[config.mk]
export PLATFORM = ihp-sg13g2
export DESIGN_NAME = recv_uart_flat
export DESIGN_NICKNAME = d
export VERILOG_FILES = /design/src/rtl/uart_pkg.sv /design/src/rtl/recv_uart_if.sv /design/src/rtl/rx_baud_gen.sv /design/src/rtl/recv_uart.sv /design/src/flat_wrapper.sv
export SDC_FILE = /design/constraint.sdc
export NUM_CORES = 1
export LEC_CHECK = 0
export BUFFER_PORTS_ARGS = -buffer_cell sg13g2_buf_2
export CORE_ASPECT_RATIO = 0.75
export CORE_MARGIN = 17
export CORE_UTILIZATION = 45
export DETAILED_ROUTE_END_ITERATION = 7
export PLACE_DENSITY = 0.68
export REMOVE_ABC_BUFFERS = 1
export SLEW_MARGIN = 15
export SYNTH_ARGS = -nofsm -noshare
export SYNTH_HDL_FRONTEND = slang
export SYNTH_SLANG_ARGS = --single-unit
[constraint.sdc]
create_clock -name clk -period 1.13 [get_ports clk]
set_input_delay 0.2825 -clock clk [delete_from_list [all_inputs] [get_ports clk]]
set_output_delay 0.2825 -clock clk [all_outputs]
set_load 0.005 [all_outputs]
[src/rtl/uart_pkg.sv]
// Shared types and helpers for the RS-232 receive path.
package uart_pkg;

    typedef enum logic [1:0] {IDLE, START, DATA, STOP} rx_state_t;

    localparam int DATA_BITS = 8;

    // Clocks per oversample tick; the fractional part is dropped.
    function automatic int calc_div(input int clk_hz, input int baud, input int oversample);
        return clk_hz / (baud * oversample);
    endfunction

endpackage

[src/rtl/recv_uart_if.sv]
// Byte delivery handshake plus status strobes of the UART receiver.
interface recv_uart_if;
    import uart_pkg::*;

    logic [DATA_BITS-1:0] rx_data;
    logic                 rx_valid;
    logic                 rx_ready;
    logic                 frame_err;
    logic                 overrun;
    logic                 rx_busy;

    modport master (output rx_data, rx_valid, frame_err, overrun, rx_busy, input rx_ready);
    modport slave  (input rx_data, rx_valid, frame_err, overrun, rx_busy, output rx_ready);
endinterface

[src/rtl/rx_baud_gen.sv]
// Oversample tick divider: counts 0..DIV-1 and strobes tick at DIV-1.
module rx_baud_gen #(
    parameter int DIV = 1
) (
    input  logic clk,
    input  logic rst,
    input  logic clr,
    input  logic en,
    output logic tick
);
    localparam int            W    = (DIV > 1) ? $clog2(DIV) : 1;
    localparam logic [W-1:0]  LAST = W'(DIV - 1);

    logic [W-1:0] cnt;

    // Divider is held at zero while cleared so phase restarts at the start edge.
    always_ff @(posedge clk or posedge rst) begin
        if (rst)          cnt <= '0;
        else if (clr)     cnt <= '0;
        else if (en)      cnt <= (cnt == LAST) ? '0 : cnt + 1'b1;
    end

    assign tick = en && !clr && (cnt == LAST);
endmodule

[src/rtl/recv_uart.sv]
// RS-232 8N1 receiver: synchroniser, oversampled 2-of-3 vote, LSB-first
// shifter and a one-deep holding register with valid/ready.
module recv_uart
    import uart_pkg::*;
#(
    parameter int CLK_HZ      = 50_000_000,
    parameter int BAUD        = 9600,
    parameter int OVERSAMPLE  = 16,
    parameter int SYNC_STAGES = 2
) (
    input  logic       clk,
    input  logic       rst,
    input  logic       rs232_rx,
    recv_uart_if.master link
);
    localparam int DIV = calc_div(CLK_HZ, BAUD, OVERSAMPLE);
    localparam int M   = OVERSAMPLE / 2;
    localparam int SW  = $clog2(OVERSAMPLE);
    localparam int BW  = $clog2(DATA_BITS);
    localparam logic [SW-1:0] S_A    = SW'(M - 1);
    localparam logic [SW-1:0] S_B    = SW'(M);
    localparam logic [SW-1:0] S_C    = SW'(M + 1);
    localparam logic [SW-1:0] S_LAST = SW'(OVERSAMPLE - 1);
    localparam logic [BW-1:0] B_LAST = BW'(DATA_BITS - 1);

    rx_state_t              state, state_nxt;
    logic [SYNC_STAGES-1:0] sync;
    logic                   rx_s, rx_prev, fall;
    logic                   tick, decide, last, maj;
    logic [SW-1:0]          s_cnt;
    logic [BW-1:0]          bit_cnt;
    logic [1:0]             smp;
    logic [DATA_BITS-1:0]   rx_shift, data_q;
    logic                   valid_q, ferr_q, ovr_q;
    logic                   busy, stop_ok, stop_bad;

    // Synchroniser plus one history flop for falling-edge detection; idle-high reset.
    always_ff @(posedge clk or posedge rst) begin
        if (rst) begin
            sync    <= '1;
            rx_prev <= 1'b1;
        end else begin
            sync    <= {sync[SYNC_STAGES-2:0], rs232_rx};
            rx_prev <= rx_s;
        end
    end

    assign rx_s = sync[SYNC_STAGES-1];
    assign fall = rx_prev && !rx_s;

    rx_baud_gen #(.DIV(DIV)) u_baud (
        .clk  (clk),
        .rst  (rst),
        .clr  (state == IDLE),
        .en   (busy),
        .tick (tick)
    );

    assign decide = tick && (s_cnt == S_C);
    assign last   = tick && (s_cnt == S_LAST);
    assign maj    = (smp[0] & smp[1]) | (smp[0] & rx_s) | (smp[1] & rx_s);

    // Tick index within the current bit; parked at zero in IDLE.
    always_ff @(posedge clk or posedge rst) begin
        if (rst)                s_cnt <= '0;
        else if (state == IDLE) s_cnt <= '0;
        else if (tick)          s_cnt <= (s_cnt == S_LAST) ? '0 : s_cnt + 1'b1;
    end

    // First two of the three mid-bit samples; the third is the live line at decide.
    always_ff @(posedge clk or posedge rst) begin
        if (rst)                         smp    <= '0;
        else if (tick && s_cnt == S_A)   smp[0] <= rx_s;
        else if (tick && s_cnt == S_B)   smp[1] <= rx_s;
    end

    // Data bit index, advanced at the end of every data bit.
    always_ff @(posedge clk or posedge rst) begin
        if (rst)                 bit_cnt <= '0;
        else if (state != DATA)  bit_cnt <= '0;
        else if (last)           bit_cnt <= bit_cnt + 1'b1;
    end

    // LSB arrives first, so shift in from the top.
    always_ff @(posedge clk or posedge rst) begin
        if (rst)                          rx_shift <= '0;
        else if (state == DATA && decide) rx_shift <= {maj, rx_shift[DATA_BITS-1:1]};
    end

    // FSM state register.
    always_ff @(posedge clk or posedge rst) begin
        if (rst) state <= IDLE;
        else     state <= state_nxt;
    end

    // FSM next state; STOP leaves at the vote so an early next start edge is caught.
    always_comb begin
        state_nxt = state;
        case (state)
            IDLE:  if (fall) state_nxt = START;
            START: if (decide && maj) state_nxt = IDLE;
                   else if (last)     state_nxt = DATA;
            DATA:  if (last && bit_cnt == B_LAST) state_nxt = STOP;
            STOP:  if (decide) state_nxt = IDLE;
            default: state_nxt = IDLE;
        endcase
    end

    // FSM outputs: busy flag and stop-bit verdict strobes.
    always_comb begin
        busy     = (state != IDLE);
        stop_ok  = (state == STOP) && decide && maj;
        stop_bad = (state == STOP) && decide && !maj;
    end

    // Holding register: load when empty or being drained this cycle, else flag overrun.
    always_ff @(posedge clk or posedge rst) begin
        if (rst) begin
            data_q  <= '0;
            valid_q <= 1'b0;
            ferr_q  <= 1'b0;
            ovr_q   <= 1'b0;
        end else begin
            ferr_q <= stop_bad;
            ovr_q  <= stop_ok && valid_q && !link.rx_ready;
            if (stop_ok && (!valid_q || link.rx_ready)) begin
                data_q  <= rx_shift;
                valid_q <= 1'b1;
            end else if (valid_q && link.rx_ready) begin
                valid_q <= 1'b0;
            end
        end
    end

    assign link.rx_data   = data_q;
    assign link.rx_valid  = valid_q;
    assign link.frame_err = ferr_q;
    assign link.overrun   = ovr_q;
    assign link.rx_busy   = busy;
endmodule

[src/flat_wrapper.sv]
// flat-port wrapper written by rule: the top's interface ports become plain ports
module recv_uart_flat import uart_pkg::*;
#(
    parameter int CLK_HZ      = 50_000_000,
    parameter int BAUD        = 9600,
    parameter int OVERSAMPLE  = 16,
    parameter int SYNC_STAGES = 2
)
  (clk, rst, rs232_rx, link_rx_data, link_rx_valid, link_frame_err, link_overrun, link_rx_busy, link_rx_ready);
  recv_uart_if link_i ();
  input  logic clk;
  input  logic rst;
  input  logic rs232_rx;
  output wire logic [$bits(link_i.rx_data)-1:0] link_rx_data;
  output wire logic [$bits(link_i.rx_valid)-1:0] link_rx_valid;
  output wire logic [$bits(link_i.frame_err)-1:0] link_frame_err;
  output wire logic [$bits(link_i.overrun)-1:0] link_overrun;
  output wire logic [$bits(link_i.rx_busy)-1:0] link_rx_busy;
  input wire logic [$bits(link_i.rx_ready)-1:0] link_rx_ready;
  assign link_rx_data = link_i.rx_data;
  assign link_rx_valid = link_i.rx_valid;
  assign link_frame_err = link_i.frame_err;
  assign link_overrun = link_i.overrun;
  assign link_rx_busy = link_i.rx_busy;
  assign link_i.rx_ready = link_rx_ready;
  recv_uart #(.CLK_HZ(CLK_HZ), .BAUD(BAUD), .OVERSAMPLE(OVERSAMPLE), .SYNC_STAGES(SYNC_STAGES)) u_core (.clk(clk), .rst(rst), .rs232_rx(rs232_rx), .link(link_i));
endmodule
==> load_flow_metrics.sql <==
INSERT INTO impl_metrics (metric_group, metric, value, unit) VALUES
('outcome', 'outcome', 'finished, final reports clean', ''),
('power_and_ir_drop', 'power.density_cell_area', '749', 'mW/mm^2'),
('layout', 'final_util', '56.5', '%'),
('placed_design', 'io_buffer_count', '15', ''),
('power_and_ir_drop', 'power_leakage', '0.218', 'uW'),
('run', 'cap_viol_max_count', '0', ''),
('global_routing', 'grt_first_pass_wirelength', '8.40', 'mm'),
('detailed_routing', 'ant_nets', '0', ''),
('layout', 'areaGrowthSynthToFinish', '19.0', '%'),
('sta', 'maxClockFrequency', '888', 'MHz'),
('synthesis', 'synth_top_flop_cell', 'sg13g2_dfrbpq_1', ''),
('synthesis', 'synthesized_flop_and_latch_total', '42', ''),
('floorplan', 'die_y', '109', 'um'),
('setup_path', 'worstPathRequired', '1.23', 'ns'),
('placed_design', 'detailedPlace.worstSlack', '0.00581', 'ns'),
('synthesis', 'ys_top_cells_by_area', 'sg13g2_dfrbpq_1 60%, sg13g2_mux2_1 9.1%, sg13g2_nor2_1 3.2%', ''),
('floorplan', 'floorplan.die_area', '0.0147', 'mm^2'),
('sta', 'worst_slack', '0.00340', 'ns'),
('sta', 'setup_viol_count_final', '0', ''),
('clocking', 'tritoncts.num_buffers', '9', ''),
('sta', 'finalHoldViolations', '0', ''),
('floorplan', 'initial_utilization', '47.5', '%'),
('clocking', 'clock_sink_count', '42', ''),
('synthesis', 'synthMostInstantiatedCell', 'sg13g2_dfrbpq_1', ''),
('setup_path', 'critPathKind', 'reg -> reg', ''),
('worst_hold_path', 'min_delay_src', 'rs232_rx', ''),
('sta', 'rsz0062_at_grt', 'yes', ''),
('worst_hold_path', 'worstHoldPathCells', '2', ''),
('detailed_routing', 'drcViolationCount', '0', ''),
('sta', 'hold_slack', '0.165', 'ns'),
('sta', 'timing_worst_slew_pin_value', '0.201', 'ns'),
('detailed_routing', 'routed-via-count', '1329', ''),
('floorplan', 'io_pins', '16', ''),
('floorplan', 'placement_rows', '19', ''),
('setup_path', 'worstRegToRegCells', '6', ''),
('floorplan', 'dieWidth', '134', 'um'),
('floorplan', 'core_area', '0.00717', 'mm^2'),
('global_routing', 'global_route.overflow_total', '0', ''),
('worst_hold_path', 'min_path_type', 'in -> reg', ''),
('power_and_ir_drop', 'peakVddDrop', '0.00376', 'V'),
('clocking', 'insertion_delay_to_the_later_sink_of_the_worst_skew_pair', '0.22', 'ns'),
('setup_path', 'cp-startpoint', 'u_core.u_baud.cnt[7]$_DFF_PP0_', ''),
('layout', 'filler_cell_count', '379', ''),
('global_routing', 'grtUsageTotal', '5.15', '%'),
('clocking', 'cts_tree', 'built', ''),
('synthesis', 'synth.lib_cells_used.distinct', '28', ''),
('synthesis', 'ys.warnings.count', '1', ''),
('sta', 'max-slew-margin-rel', '92.0', '%'),
('global_routing', 'grt_pass1_vias', '1403', ''),
('setup_path', 'critPathLaunchType', 'flop', ''),
('sta', 'final.min_clock_period', '1.13', 'ns'),
('synthesis', 'share_of_the_synthesized_area_in_the_top_cell_type', '60.4', '%'),
('global_routing', 'grt_start_max_net_pins', '9', ''),
('floorplan', 'num_tap_cells', '0', ''),
('setup_path', 'worst_setup_path_end_kind', 'flop', ''),
('global_routing', 'antenna_violations_before_repair', '0', ''),
('clocking', 'clockRootBuffer', 'sg13g2_buf_4', ''),
('layout', 'final_net_count', '225', ''),
('clocking', 'htree_num_levels', '3', ''),
('synthesis', 'top_post_synthesis_cells_by_count', '42 x sg13g2_dfrbpq_1, 17 x sg13g2_mux2_1, 15 x sg13g2_nor2_1', ''),
('placed_design', 'hpwl', '3.83', 'mm'),
('setup_path', 'reg2reg_from', 'u_core.u_baud.cnt[7]$_DFF_PP0_', ''),
('clocking', 'max-clock-path-buffers', '2', ''),
('synthesis', 'synth_area', '0.00341', 'mm^2'),
('placed_design', 'routabilityCongestion', '0.463', ''),
('sta', 'timing_max_transition_violations_final', '0', ''),
('detailed_routing', 'avgRoutedWirePerCell', '23.1', 'um'),
('setup_path', 'crit_path_max_fanout', '8', ''),
('synthesis', 'yosysSeqAreaShare', '60.4', '%'),
('layout', 'drive_gt1_share', '22.7', '%'),
('detailed_routing', 'finalWirelength', '5.19', 'mm');
## stage by stage
step / setup TNS, ns / instance area, um^2 / cells / total power [uW]
6_report: 0 / 4050 / 225 / 3030
5_1_grt: -1.28 / 4050 / 225 / 3140
4_1_cts: 0 / 3940 / 218 / 3050
3_5_place_dp: 0 / 3780 / 203 / 2420
3_3_place_gp: 0 / 3780 / 203 / 2410
2_1_floorplan: -7.46 / 3340 / 157 / 2310
## flip-flops by register name (all words and copies together) (netlist names)
signal	flops
u_core.u_baud.cnt	9
u_core.link.overrun	1
u_core.bit_cnt	3
u_core.link.frame_err	1
u_core.state	2
u_core.s_cnt	4
u_core.rx_prev	1
u_core.smp	2
u_core.link.rx_data	8
u_core.link.rx_valid	1
u_core.sync	2
u_core.rx_shift	8
## worst paths after layout
kind | to | slack, ns
setup / recovery | u_core.link.rx_data[6]$_DFFE_PP0P_ | 0.003
hold / removal | u_core.sync[0]$_DFF_PP1_ | 0.16
setup reg to reg | u_core.link.rx_data[6]$_DFFE_PP0P_ | 0.003
hold reg to reg | u_core.sync[1]$_DFF_PP1_ | 0.20
max in group asynchronous | u_core.rx_shift[2]$_DFFE_PP0P_ | 0.50
min in group asynchronous | u_core.sync[1]$_DFF_PP1_ | 0.33
## metal layers
layer	GRT usage (%)	part of all wire, %	routed length (um)	vias up
Metal5	0	0	0	-
Metal4	0	1.1	56	0
Metal3	8.37	44	2290	17
Metal2	12.7	55	2850	595
Metal1	-	-	-	717
## layout by cell type, fill, tap and decap left out, types with 6 or more instances in the layout
| cell type | Yosys | layout |
|---|---|---|
| sg13g2_dfrbpq_1 | 42 | 41 |
| sg13g2_mux2_1 | 17 | 17 |
| sg13g2_o21ai_1 | 6 | 6 |
| sg13g2_nand2_1 | 6 | 6 |
| sg13g2_buf_4 | 1 | 12 |
| sg13g2_xor2_1 | 7 | 7 |
| sg13g2_buf_2 | 0 | 21 |
| sg13g2_buf_1 | 4 | 26 |
| sg13g2_inv_1 | 8 | 13 |
| sg13g2_xnor2_1 | 6 | 6 |
| sg13g2_nor2_1 | 15 | 13 |
## critical path: stages, from the launching register on
cell	delay, ns
sg13g2_dfrbpq_1	0.18
sg13g2_nand2b_2	0.11
sg13g2_nor3_2	0.17
sg13g2_and2_1	0.14
sg13g2_nand4_1	0.12
sg13g2_buf_4	0.14
sg13g2_mux2_1	0.15
## area by class of cell
class / count / area (um^2) / area share, %
flip-flops and latches: 42 / 2060 / 50.8
clock buffers: 9 / 131 / 3.22
clock inverters: 6 / 32.7 / 0.806
inverters: 8 / 45.4 / 1.12
multi-input cells: 107 / 1290 / 31.8
repair buffers: 53 / 494 / 12.2
## cell families after synthesis
family,share of synthesized area (%)
AND/OR/NAND/NOR,18.4
buffers and inverters,3.25
multiplexers,9.06
AO/OA/AOI/OAI,3.36
flip-flops,60.4
XOR/XNOR,5.54
## report_power, final
group | internal (uW) | switching (uW)
registers | 2110 | 26.3
clock network | 308 | 325
logic | 124 | 141
## what timing repair did
| action | CTS | global route |
|---|---|---|
| hold buffers | 0 | 0 |
| setup buffers | 0 | 7 |
| pin swaps | 0 | 11 |
| gates resized for setup | 2 | 12 |
| endpoints found under the setup margin | 2 | 29 |
Power figures use the tool's default switching activity.
